[src/rtl/ram_dp_param.sv]
// ram_dp_param: simple-dual-port RAM with byte-enabled writes, a 1- or 2-stage
// read pipeline, selectable same-address read-during-write behaviour and a
// hardware clear sequencer that zeroes one word per clock.
module ram_dp_param #(
  parameter int DATA_W     = 16,
  parameter int ADDR_W     = 4,
  parameter int DEPTH      = 16,
  parameter int RD_LAT     = 1,
  parameter int RDW_MODE   = 0,
  parameter int CLR_ON_RST = 1
) (
  input  logic                clk,
  input  logic                rst,
  input  logic                enb,
  input  logic                wr,
  input  logic [ADDR_W-1:0]   w_addr,
  input  logic [DATA_W-1:0]   w_data,
  input  logic [DATA_W/8-1:0] w_be,
  input  logic                rd,
  input  logic [ADDR_W-1:0]   r_addr,
  output logic [DATA_W-1:0]   r_data,
  output logic                r_valid,
  input  logic                clr,
  output logic                busy
);

  localparam int NB = DATA_W / 8;

  localparam logic [0:0] ST_IDLE  = 1'b0;
  localparam logic [0:0] ST_CLEAR = 1'b1;
  localparam logic [0:0] ST_RESET = (CLR_ON_RST != 0) ? ST_CLEAR : ST_IDLE;

  localparam logic [ADDR_W-1:0] LAST_ADDR = ADDR_W'(DEPTH - 1);
  localparam logic [ADDR_W:0]   DEPTH_X   = (ADDR_W + 1)'(DEPTH);

  logic [DATA_W-1:0] mem [DEPTH];

  logic [0:0]        state_q, state_d;
  logic [ADDR_W-1:0] cnt_q, cnt_d;

  logic              p1Valid_q;
  logic [DATA_W-1:0] p1Data_q;
  logic              rValid_q;
  logic [DATA_W-1:0] rData_q;

  logic              wrAcc, rdAcc, wInRange, rInRange, wrDo;
  logic [DATA_W-1:0] oldWord, rdWord;

  // busy is simply the registered FSM state, so it never glitches on inputs
  assign busy    = (state_q == ST_CLEAR);
  assign r_valid = rValid_q;
  assign r_data  = rData_q;

  // a pending clr steals the cycle, so reads and writes beside it are dropped
  assign wrAcc    = enb & wr & ~busy & ~clr;
  assign rdAcc    = enb & rd & ~busy & ~clr;
  assign wInRange = ({1'b0, w_addr} < DEPTH_X);
  assign rInRange = ({1'b0, r_addr} < DEPTH_X);
  assign wrDo     = wrAcc & wInRange;

  // clear sequencer: walk cnt from 0 to DEPTH-1, then fall back to IDLE
  always_comb begin
    state_d = state_q;
    cnt_d   = cnt_q;
    case (state_q)
      ST_IDLE: begin
        if (clr) begin
          state_d = ST_CLEAR;
          cnt_d   = '0;
        end
      end
      ST_CLEAR: begin
        if (cnt_q == LAST_ADDR) begin
          state_d = ST_IDLE;
          cnt_d   = '0;
        end else begin
          cnt_d = cnt_q + ADDR_W'(1);
        end
      end
      default: begin
        state_d = ST_IDLE;
        cnt_d   = '0;
      end
    endcase
  end

  // FSM and clear counter registers; reset restarts any clear from address 0
  always_ff @(posedge clk or posedge rst) begin
    if (rst) begin
      state_q <= ST_RESET;
      cnt_q   <= '0;
    end else begin
      state_q <= state_d;
      cnt_q   <= cnt_d;
    end
  end

  // storage array: clearing owns the write port while busy, otherwise lane writes
  always_ff @(posedge clk) begin
    if (busy) begin
      mem[cnt_q] <= '0;
    end else if (wrDo) begin
      for (int i = 0; i < NB; i++) begin
        if (w_be[i]) mem[w_addr][8*i +: 8] <= w_data[8*i +: 8];
      end
    end
  end

  // read word, with optional write-first bypass of the lanes written this cycle
  always_comb begin
    oldWord = rInRange ? mem[r_addr] : '0;
    rdWord  = oldWord;
    if ((RDW_MODE == 1) && wrDo && (w_addr == r_addr)) begin
      for (int i = 0; i < NB; i++) begin
        if (w_be[i]) rdWord[8*i +: 8] = w_data[8*i +: 8];
      end
    end
  end

  // read pipeline: data is captured at acceptance, so later clears cannot alter it
  always_ff @(posedge clk or posedge rst) begin
    if (rst) begin
      p1Valid_q <= 1'b0;
      p1Data_q  <= '0;
      rValid_q  <= 1'b0;
      rData_q   <= '0;
    end else begin
      p1Valid_q <= rdAcc;
      if (rdAcc) p1Data_q <= rdWord;
      if (RD_LAT == 2) begin
        rValid_q <= p1Valid_q;
        if (p1Valid_q) rData_q <= p1Data_q;
      end else begin
        rValid_q <= rdAcc;
        if (rdAcc) rData_q <= rdWord;
      end
    end
  end

endmodule

[config.mk]
export PLATFORM = ihp-sg13g2
export DESIGN_NAME = ram_dp_param
export DESIGN_NICKNAME = d
export VERILOG_FILES = /design/src/rtl/ram_dp_param.sv
export SDC_FILE = /design/constraint.sdc
export NUM_CORES = 1
export LEC_CHECK = 0
export ABC_CLOCK_PERIOD_IN_PS = 1800
export BUFFER_PORTS_ARGS = -buffer_cell sg13g2_buf_2
export CAP_MARGIN = 20
export CORE_MARGIN = 20
export CORE_UTILIZATION = 45
export CTS_CLUSTER_SIZE = 4
export DETAILED_ROUTE_END_ITERATION = 10
export GPL_TIMING_DRIVEN = 0
export PLACE_DENSITY = 0.74
export RECOVER_POWER = 25
export SLEW_MARGIN = 0
export SYNTH_ARGS = -nofsm -noshare
export SYNTH_HDL_FRONTEND = slang
export SYNTH_SLANG_ARGS = --single-unit
[constraint.sdc]
create_clock -name clk -period 1.8 [get_ports clk]
set_clock_uncertainty 0.1 [all_clocks]
set_input_delay 0.54 -clock clk [delete_from_list [all_inputs] [get_ports clk]]
set_output_delay 0.54 -clock clk [all_outputs]
set_load 0.05 [all_outputs]
Yosys cells after proc, flatten, opt, wreduce, memory -nomap -nowiden:

Memories as Yosys holds them, arrays and structs flattened. A register that Yosys moved wholly into a read port is not among the register bits.
Cells that the tools add are included.

* add/subtract/negate cells: 1
* $mul: 0
* div/mod/pow operators: 0
* $lt $le $gt $ge: 0
* equal/unequal tests: 2
* shift-type cells: 0
* multiplexer cells: 19
* bitwise logic cells: 8
* reductions and logical operators: 1

Operators with widths (number)
* $mux 16: 1
* $reduce_or 16->1: 1
* $mux 1: 12
* $mux 4: 3
* $pmux 4 s2: 1
* $and 1x1->1: 6
* $add 4x1->4 const B: 1
* $eq 4x4->1 const B: 1
* $mux 2: 1
* $ne 2x2->1 const B: 1
* $not 1->1: 2
* $pmux 1 s2: 1

* bits in registers: 6
* latch bits: 0
* memory bits (writable): 256
* ROM bits: 0
* input bits: 32
* output and inout port bits: 18
* memories kept: 1

Memory list
* mem: words 16, width 16, rd ports 1, clocked after Yosys merged registers in 1, write ports 1, RTL line 36 `logic [DATA_W-1:0] mem [DEPTH];`

Logic depth before layout (Yosys ltp):

Gate-level depths: netlist (run 1).

* depth in word-level cells: 8
* depth in mapped cells: 8
* gate-level depth less buffers: 5

Least setup slack after synthesis (run 1):

Ideal clock, no wire load.

* kind: input to register
* start: input port r_addr[2]
* end: register rData_q[0], in the netlist r_data[0], read port of mem
* arrival time: 1.411 ns
* data required time: 1.573 ns
* slack: 0.162 ns
* stages: 6
* buffers on the path: 3
* cells stage by stage: buf_2 > buf_4 > buf_2 > mux4_1 > a22oi_1 > nand3_1

RTL lines
* start: declaration: RTL line 20 `input logic [ADDR_W-1:0] r_addr,`
* end: declaration: RTL line 44 `logic [DATA_W-1:0] rData_q;`

==> results of run 1 <==
## state kept, by name, indices dropped and copies added, names as in the netlist
register	cells
busy	1
r_valid	1
cnt_q	4
mem	256
r_data	16
## area by class of cell
class / count / area (um^2)
Buffer: 107 / 1410
Clock buffer: 97 / 4378
Clock inverter: 1 / 7.258
Fill cell: 2440 / 21230
Inverter: 10 / 56.25
Multi-Input combinational cell: 513 / 9161
Sequential cell: 278 / 13620
Tie cell: 256 / 1858
Timing Repair Buffer: 99 / 865.5
## metrics by stage
step	cells	setup WS (ns)	setup TNS (ns)	util
after floorplan	1164	0.1621	0	-
after global placement	1208	-0.3142	-28.88	0.5049
after detailed placement	1258	-0.9045	-120.73	0.5118
after CTS	1359	0.002729	0	0.5966
after global routing	1361	0.006204	0	0.5963
final	1361	0.07289	0	0.5963
## metal layers
| layer | share of wire | routed length (um) | vias up | global-route usage |
|---|---|---|---|---|
| Metal5 | 0.00074 | 37 | - | 0 |
| Metal4 | 0.031 | 1548 | 5 | 0.004957 |
| Metal3 | 0.45 | 22290 | 175 | 0.1462 |
| Metal1 | - | - | 4293 | - |
| Metal2 | 0.52 | 25840 | 3904 | 0.2137 |
## final timing paths
| path | start | end | slack (ns) | depth (start not counted) |
|---|---|---|---|---|
| setup / recovery | r_addr[3] | r_data[2] | 0.07 | 7 |
| hold / removal | r_data[13] | r_data[13] | 0.20 | 2 |
| setup reg to reg | busy | mem[12][2] | 0.11 | 8 |
| hold reg to reg | r_data[13] | r_data[13] | 0.20 | 2 |
| max in group asynchronous | rst | r_data[1] | 0.32 | 5 |
| min in group asynchronous | rst | cnt_q[0] | 0.63 | 3 |
## logic make-up after synthesis
kind of cell              Yosys count  share of synthesized area
xor gates and xnor gates            1                  0.0005974
and+or+nand+nor                   118                    0.04913
muxes                             341                     0.3064
buffers and inverters             117                    0.06138
other                               1                  0.0002987
DFF                               278                     0.5605
AOI/OAI and AO/OA                  53                    0.02176
## what timing repair did
action                                  CTS  global route
gates resized for setup                  24            15
pin swaps                                 3             0
gates cloned                              0             0
hold buffers                              0             0
setup buffers                             3             2
endpoints found under the setup margin  153           110
## critical path: stages
cell	delay [ns]
buf_1	0.08
buf_2	0.13
buf_1	0.42
mux4_1	0.34
mux2_1	0.17
a22oi_1	0.13
nand3_1	0.08
## layout by cell type, fill, tap and decap left out
| master | Yosys | routed |
|---|---|---|
| tiehi | 1 | 256 |
| buf_16 | 0 | 96 |
| nor4_1 | 3 | 5 |
| buf_2 | 43 | 90 |
| nor2_1 | 7 | 7 |
| nor3_1 | 3 | 3 |
| nor4_2 | 5 | 3 |
| buf_4 | 17 | 22 |
| nand3b_1 | 5 | 5 |
| a21o_1 | 1 | 1 |
| xor2_1 | 1 | 1 |
| buf_1 | 19 | 66 |
| nand3_1 | 18 | 18 |
| nand2_1 | 18 | 18 |
| o21ai_1 | 9 | 9 |
| and3_1 | 1 | 1 |
| nand2b_1 | 7 | 7 |
| mux2_1 | 278 | 278 |
| or2_1 | 2 | 2 |
| nor2b_1 | 5 | 5 |
| and2_1 | 20 | 20 |
| nand4_1 | 17 | 17 |
| a21oi_1 | 18 | 18 |
| mux4_1 | 63 | 63 |
| inv_1 | 9 | 9 |
| buf_8 | 28 | 29 |
| nor3_2 | 5 | 5 |
| or4_1 | 2 | 2 |
| a22oi_1 | 25 | 25 |
| dfrbpq_1 | 278 | 278 |
| inv_2 | 1 | 2 |
## power by group through the flow
| stage | logic (mW) | registers [mW] | clock network (mW) |
|---|---|---|---|
| after floorplan | 1.68 | 8.80 | 0 |
| after detailed placement | 2.19 | 8.82 | 0 |
| after CTS | 2.20 | 8.76 | 10.4 |
| after global placement | 2.13 | 8.81 | 0 |
| final | 2.21 | 8.76 | 10.4 |
| after global routing | 2.34 | 8.78 | 10.7 |
==> reports/results.ini, run 1 <==
[outcome]
status=finished with violations
violations=max-fanout violations

[cts]
clk_path_buf_depth=3
worstSkewPairLatency_ns=0.39
clock-sinks=278
cts_tree=built
clk_pin_slew_ns=0.02
htreeDepth=4
numCtsBuffers=87
cts-root-buf=buf_8

[synthesis]
synth_commonest_cells=dfrbpq_1, mux2_1, mux4_1, buf_2, buf_8
syn_area_um2=24300
synthDominantCellAreaShare=0.5605
yosys_warnings=1
ys_types=30
ys_seq_elements=278
synth.largest_area_cell=dfrbpq_1
synthFlopType=dfrbpq_1
syn_avg_cell_area_um2=26.73
netlist_instances=909
ys_seq_area_frac=0.5605
synth_area_leaders=dfrbpq_1, mux2_1, mux4_1

[timing]
holdWs_ns=0.2035
slew_headroom=0.8004
fin_crit_sh=0.9595
fmax_ghz=0.5790
worst_pin_slew_ns=0.5004
hold_viol=0
rsz0062_at_grt=false
min_period_ns=1.727
drv_fanout=1
slew_viol_final=0
final-setup-viol-count=0

[power]
p_int_mw=17.58
power_mw=21.36
sw_frac_of_total=0.1771
powerDensity_nw_per_um2=681.3
power_frac_seq=0.410
leakage_nw=1612
power_frac_comb=0.103
switchingPower_mw=3.782
clkPwrFrac=0.486
ir_worst_vdd_v=0.01407

[flow_run]
maxCapViolCount=0

[worst_setup_path]
cp.required_ns=1.96
arrival_ns=1.89
worstSetupStartpointType=primary input
critPathMaxFanout=8
crit_type=in -> reg
end_kind=flip-flop

[cells_and_area]
area_growth_syn_to_layout_pct=29.03
layout.nets=1384
drive_above_1_share=0.1815
diodes=0
fin_area_um2=31350

[drt]
wl_per_cell_um=36.53
route.detailed.drc=0
via_count=8377
drt_wl_total_um=49720
ant_nets=0
via_per_inst=6.155
dr.pass1.iters=4
initialDrtViolationCount=339

[place]
place_hpwl_um=36170
place_area_um2=26910
io_buffers=44
gp_congestion=0.4712

[floorplanning]
fp.coreArea_um2=52580
die_x_um=272.4
nWellTaps=0
fp-row-count=60
initial_utilization=0.4621
die_area_um2=74190
ios=50
dieHeight_um=272.4

[global_routing]
grt_pass1_wl_um=73220
overflow=0
antenna_found_initial=0
grt_max_degree=17
grt.total_usage=0.08943
grt_pass1_vias=9158

[hold_path]
worstHoldPathType=reg -> reg

Note: power is estimated with default switching activity, not from simulation.
==> run 2, diff against run 1 <==
--- a/config.mk
+++ b/config.mk
@@ -5,7 +5,7 @@
 export SDC_FILE = /design/constraint.sdc
 export NUM_CORES = 1
 export LEC_CHECK = 0
-export ABC_CLOCK_PERIOD_IN_PS = 1800
+export ABC_CLOCK_PERIOD_IN_PS = 2100
 export BUFFER_PORTS_ARGS = -buffer_cell sg13g2_buf_2
 export CAP_MARGIN = 20
 export CORE_MARGIN = 20
==> constraint.sdc (replaced) <==
create_clock -name clk -period 2.1 [get_ports clk]
set_clock_uncertainty 0.1 [all_clocks]
set_input_delay 0.63 -clock clk [delete_from_list [all_inputs] [get_ports clk]]
set_output_delay 0.63 -clock clk [all_outputs]
set_load 0.05 [all_outputs]
==> run 2 against run 1 <==
Compared with the run above:
- the flow still finishes with violations (max-fanout violations)
- highest routed layer unchanged
- largest cell class unchanged
- register-to-register slack improved by 0.09 ns
- non-clock buffer count is 3 lower
- flip-flop and latch count is the same
- via count decreased by 0.44%
==> reports/results.ini, run 2 (same netlist as run 1, synthesis figures left out) <==
[cts]
clk_path_buf_depth=3  ; unchanged
worstSkewPairLatency_ns=0.39  ; about the same
numCtsBuffers=87  ; unchanged
cts_hold_buf=0  ; unchanged
cts_tree=built  ; unchanged
htreeDepth=4  ; unchanged
clk_pin_slew_ns=0.02  ; about the same
cts-root-buf=buf_8  ; unchanged
clock-sinks=278  ; unchanged

[global_routing]
grt.total_usage=0.08940  ; was 0.08943
overflow=0  ; unchanged
antenna_found_initial=0  ; unchanged
grt_max_degree=17  ; unchanged
grt_pass1_vias=9152  ; was 9158
grt_pass1_wl_um=73190  ; was 73220 um

[power]
powerDensity_nw_per_um2=585.8  ; was 681.3 nW/um^2
leakage_nw=1616  ; was 1612 nW
ir_worst_vdd_v=0.01812  ; was 0.01407 V

[floorplanning]
fp.coreArea_um2=52580  ; unchanged
die_area_um2=74190  ; unchanged
fp-row-count=60  ; unchanged
die_x_um=272.4  ; unchanged
ios=50  ; unchanged
dieHeight_um=272.4  ; unchanged
initial_utilization=0.4621  ; unchanged
nWellTaps=0  ; unchanged

[outcome]
status=finished with violations  ; unchanged
violations=max-fanout violations  ; unchanged

[drt]
wl_per_cell_um=36.52  ; was 36.53 um
drt_wl_total_um=49590  ; was 49720 um
dr.pass1.iters=4  ; unchanged
initialDrtViolationCount=330  ; was 339
via_per_inst=6.141  ; was 6.155
via_count=8340  ; was 8377
metal3_length_um=22300  ; was 22290 um
metal2Wirelength_um=25640  ; was 25840 um
metal4_length_um=1627  ; was 1548 um
route.detailed.drc=0  ; unchanged
ant_nets=0  ; unchanged

[place]
place_area_um2=26910  ; unchanged
io_buffers=44  ; unchanged
place_hpwl_um=36170  ; unchanged
gp_congestion=0.4712  ; unchanged
dp_slack_ns=-0.6945  ; was -0.9045 ns

[worst_setup_path]
path_cells=buf_2 > buf_4 > buf_1 > buf_2 > buf_2 > mux4_1 > a22oi_1 > nand3_1  ; was buf_1 > buf_2 > buf_1 > mux4_1 > mux2_1 > a22oi_1 > nand3_1
cp_common_cell=buf_2  ; was buf_1
crit_type=in -> reg  ; unchanged
arrival_ns=2.18  ; was 1.89 ns
critical-path-slowest-cell=buf_1  ; unchanged
end_kind=flip-flop  ; unchanged
critPathBufInv=5  ; was 3
critPathMaxStageDelay_ns=0.31  ; was 0.42 ns
critPathMaxFanout=8  ; unchanged
r2r_slack_ns=0.20  ; was 0.11 ns
worstSetupStartpointType=primary input  ; unchanged
crit_family=buffers and inverters  ; unchanged
cp.required_ns=2.26  ; was 1.96 ns

[timing]
slew_headroom=0.7883  ; was 0.8004
hold_viol=0  ; unchanged
fin_crit_sh=0.9629
slew_viol_final=0  ; unchanged
fmax_ghz=0.4946
worst_pin_slew_ns=0.5309  ; was 0.5004 ns
setup_slack_ns=0.07801  ; was 0.07289 ns
holdWs_ns=0.2036  ; was 0.2035 ns
rsz0062_at_grt=false  ; unchanged
final-setup-viol-count=0  ; unchanged
drv_fanout=1  ; unchanged
min_period_ns=2.022

[cells_and_area]
layout.nets=1381  ; was 1384
diodes=0  ; unchanged
layout_common_cells=mux2_1, dfrbpq_1, tiehi  ; unchanged
largest_reg_flops=256  ; unchanged
fin_area_um2=31240  ; was 31350 um^2
final_util=0.5942  ; was 0.5963
largest_register=mem  ; unchanged
drive_above_1_share=0.1591  ; was 0.1815
area_growth_syn_to_layout_pct=28.57  ; was 29.03%

[flow_run]
maxCapViolCount=0  ; unchanged

[hold_path]
worstHoldPathType=reg -> reg  ; unchanged

run 2: cell type report:
type / instances / area (um^2)
fill: 2442 / 21340
sequential: 278 / 13620
multi-input combinational: 513 / 9172
clock buffer: 97 / 4378
tie: 256 / 1858
buffer: 107 / 1390
timing repair buffer: 96 / 763.9
inverter: 10 / 56.25
clock inverter: 1 / 7.258
run 2: per-stage QoR:
stage / TNS (ns) / power (mW) / std cells
4_1_cts: 0 / 18.32 / 1358
6_report: 0 / 18.30 / 1358
5_1_grt: 0 / 18.68 / 1358
2_1_floorplan: 0 / 8.984 / 1164
3_5_place_dp: -69.94 / 9.433 / 1258
3_3_place_gp: -0.7574 / 9.376 / 1208
run 2: repair_timing:
action,4_1_cts,5_1_grt
gates resized for setup,6,4
hold endpoints to repair,0,0
setup buffers,2,0
gates cloned,0,0
pin swaps,2,0
endpoints found under the setup margin,76,8
run 2: power breakdown:
part / internal [mW] / switching, mW
clock: 6.64 / 2.27
sequential: 7.45 / 0.0608
combinational: 0.976 / 0.906
run 2: worst min-delay path, stage by stage, from the launching register on:
cell and delay (ns):
dfrbpq_1 0.17, nand2_1 0.03, nand3_1 0.06
run 2: final timing paths:
check                           start    endpoint  cells past startpoint
min in group asynchronous         rst    cnt_q[0]                      3
min                        r_data[13]  r_data[13]                      2
max reg2reg                      busy  r_data[15]                     10
min reg2reg                r_data[13]  r_data[13]                      2
max in group asynchronous         rst   r_data[1]                      5
max                         r_addr[2]  r_data[15]                      8
run 2: metal layers:
layer   part of all wire  up-vias  global-route usage
Metal2              0.52     3888              0.2136
Metal1                 -     4285                   -
Metal3              0.45      163              0.1462
Metal4             0.033        4            0.004957
Metal5           0.00032        -                   0
==> run 3, diff against run 2 <==
--- a/config.mk
+++ b/config.mk
@@ -5,7 +5,7 @@
 export SDC_FILE = /design/constraint.sdc
 export NUM_CORES = 1
 export LEC_CHECK = 0
-export ABC_CLOCK_PERIOD_IN_PS = 2100
+export ABC_CLOCK_PERIOD_IN_PS = 1800
 export BUFFER_PORTS_ARGS = -buffer_cell sg13g2_buf_2
 export CAP_MARGIN = 20
 export CORE_MARGIN = 20
@@ -13,8 +13,8 @@
 export CTS_CLUSTER_SIZE = 4
 export DETAILED_ROUTE_END_ITERATION = 10
 export GPL_TIMING_DRIVEN = 0
-export PLACE_DENSITY = 0.74
-export RECOVER_POWER = 25
+export PLACE_DENSITY = 0.77
+export RECOVER_POWER = 100
 export SLEW_MARGIN = 0
 export SYNTH_ARGS = -nofsm -noshare
 export SYNTH_HDL_FRONTEND = slang
==> constraint.sdc (replaced) <==
create_clock -name clk -period 1.8 [get_ports clk]
set_clock_uncertainty 0.1 [all_clocks]
set_input_delay 0.54 -clock clk [delete_from_list [all_inputs] [get_ports clk]]
set_output_delay 0.54 -clock clk [all_outputs]
set_load 0.05 [all_outputs]
==> run 3 against run 2 <==
Compared with the run above:
- the run still ends with max-fanout violations unresolved
- critical path depth is the same
- flip-flop and latch count is the same
- via count grew 1.1%
- power grew 17%
- cell count is essentially flat
- clock power grew 17%
- die area is the same
- worst hold slack gained 0.0023 ns
- first-iteration DRC count grew 1.5%
- critical path type unchanged
- highest routed layer unchanged
==> reports/results.ini, run 3 (same netlist as run 1, synthesis figures left out) <==
[worst_setup_path]
rr_endpoint=mem[10][15]  ; was r_data[15]
rr_startpoint=busy  ; unchanged
arrival_ns=1.95  ; was 2.18 ns
end_kind=flip-flop  ; unchanged
path_cells=buf_2 > buf_4 > buf_2 > buf_1 > buf_2 > mux2_1 > a22oi_1 > nand3_1  ; was buf_2 > buf_4 > buf_1 > buf_2 > buf_2 > mux4_1 > a22oi_1 > nand3_1
critPathMaxFanout=8  ; unchanged
r2r_slack_ns=0.09  ; was 0.20 ns
critPathBufInv=5  ; unchanged
critical-path-slowest-cell=buf_2  ; was buf_1
crit_type=in -> reg  ; unchanged
cp_common_cell=buf_2  ; unchanged
cp.required_ns=1.96  ; was 2.26 ns
worstRegToRegCells=9  ; was 10
worstSetupStartpointType=primary input  ; unchanged
critPathMaxStageDelay_ns=0.22  ; was 0.31 ns
crit_family=buffers and inverters  ; unchanged

[cells_and_area]
fin_area_um2=31110  ; was 31240 um^2
area_growth_syn_to_layout_pct=28.02  ; was 28.57%
largest_register=mem  ; unchanged
drive_above_1_share=0.1700  ; was 0.1591
layout.cells.non_filler=1359  ; was 1358
layout.nets=1382  ; was 1381
diodes=0  ; unchanged
largest_reg_flops=256  ; unchanged
layout_common_cells=mux2_1, dfrbpq_1, tiehi  ; unchanged

[timing]
rsz0062_at_grt=false  ; unchanged
fin_crit_sh=0.9901
worst_pin_slew_ns=0.4829  ; was 0.5309 ns
final-setup-viol-count=0  ; unchanged
slew_viol_final=0  ; unchanged
hold_viol=0  ; unchanged
fmax_ghz=0.5611
drv_fanout=1  ; unchanged
slew_headroom=0.8074  ; was 0.7883
min_period_ns=1.782

[cts]
clk_path_buf_depth=3  ; unchanged
cts-root-buf=buf_8  ; unchanged
cts_tree=built  ; unchanged
clk_pin_slew_ns=0.02  ; about the same
clock-sinks=278  ; unchanged
worstSkewPairLatency_ns=0.39  ; about the same
numCtsBuffers=87  ; unchanged
htreeDepth=4  ; unchanged

[place]
gp_congestion=0.4751  ; was 0.4712
dp.cells=1258  ; unchanged
place_area_um2=26910  ; unchanged
place_hpwl_um=36060  ; was 36170 um
io_buffers=44  ; unchanged

[drt]
via_per_inst=6.204  ; was 6.141
ant_nets=0  ; unchanged
drt_wl_total_um=49090  ; was 49590 um
dr.pass1.iters=4  ; unchanged
via_count=8431  ; was 8340
wl_per_cell_um=36.12  ; was 36.52 um
initialDrtViolationCount=335  ; was 330
route.detailed.drc=0  ; unchanged

[outcome]
status=finished with violations  ; unchanged
violations=max-fanout violations  ; unchanged

[hold_path]
whs_path_depth=2  ; unchanged
hold_end=r_data[0]  ; was r_data[13]
hold_start=r_data[0]  ; was r_data[13]
worstHoldPathType=reg -> reg  ; unchanged

[global_routing]
grt.total_usage=0.08799  ; was 0.08940
overflow=0  ; unchanged
grt_pass1_wl_um=72430  ; was 73190 um
grt_max_degree=17  ; unchanged
antenna_found_initial=0  ; unchanged
grt_pass1_vias=9211  ; was 9152

[floorplanning]
dieHeight_um=272.4  ; unchanged
die_area_um2=74190  ; unchanged
fp-row-count=60  ; unchanged
nWellTaps=0  ; unchanged
fp.coreArea_um2=52580  ; unchanged
ios=50  ; unchanged
initial_utilization=0.4621  ; unchanged
die_x_um=272.4  ; unchanged

[flow_run]
maxCapViolCount=0  ; unchanged

[power]
ir_worst_vdd_v=0.01867  ; was 0.01812 V
leakage_nw=1623  ; was 1616 nW
powerDensity_nw_per_um2=685.8  ; was 585.8 nW/um^2

## run 3: through the flow
step | utilization | hold slack (ns) | setup TNS (ns) | total power [mW] | setup WS (ns)
final | 0.5916 | 0.2060 | 0 | 21.33 | 0.01776
after floorplan | - | 0.1986 | 0 | 10.48 | 0.1621
after CTS | 0.5963 | 0.2124 | 0 | 21.37 | 0.007446
after global routing | 0.5916 | 0.2233 | 0 | 21.77 | 0.0006029
after global placement | 0.5049 | 0.2031 | -44.26 | 10.92 | -0.3107
after detailed placement | 0.5118 | 0.2061 | -119.85 | 11.00 | -0.8498
## run 3: worst max-delay path by stage
| stage | startpoint | endpoint | slack [ns] | cells after the start |
|---|---|---|---|---|
| floorplan | r_addr[2] | r_data[0] | 0.16 | 6 |
| global placement | r_addr[0] | r_data[1] | -0.31 | 7 |
| detailed placement | r_addr[1] | r_data[3] | -0.85 | 9 |
| CTS | busy | mem[8][13] | 0.007 | 9 |
| global route | busy | mem[9][9] | 0.0006 | 10 |
| finish | r_addr[2] | r_data[15] | 0.02 | 8 |
## run 3: area by class of cell
cell class	count	area (um^2)
Fill cell	2447	21470
Sequential cell	278	13620
Multi-Input combinational cell	513	9165
Clock buffer	97	4378
Tie cell	256	1858
Buffer	107	1192
Timing Repair Buffer	97	834.6
Inverter	10	56.25
Clock inverter	1	7.258
## run 3: tightest hold or removal path: cells and delay by family, from the launching register on
kind | cells | cell delay [ns]
AND/OR/NAND/NOR | 2 | 0.10
flip-flops | 1 | 0.17
## run 3: what timing repair did
item	4_1_cts	5_1_grt
endpoints found under the setup margin	170	101
hold buffers	0	0
gates resized for setup	17	19
pin swaps	3	1
setup buffers	3	0
## run 3: where the power goes
group          total [mW]  switching, mW  internal (mW)
logic                2.16           1.06           1.11
registers            8.76         0.0711           8.69
clock network        10.4           2.66           7.75
total                21.3           3.79           17.5
## run 3: metal layers
layer	global-route usage	vias to the layer above	routed length (um)
Metal5	0	-	16
Metal4	0.003965	4	1434
Metal2	0.2123	3999	25780
Metal1	-	4266	-
Metal3	0.1430	162	21850
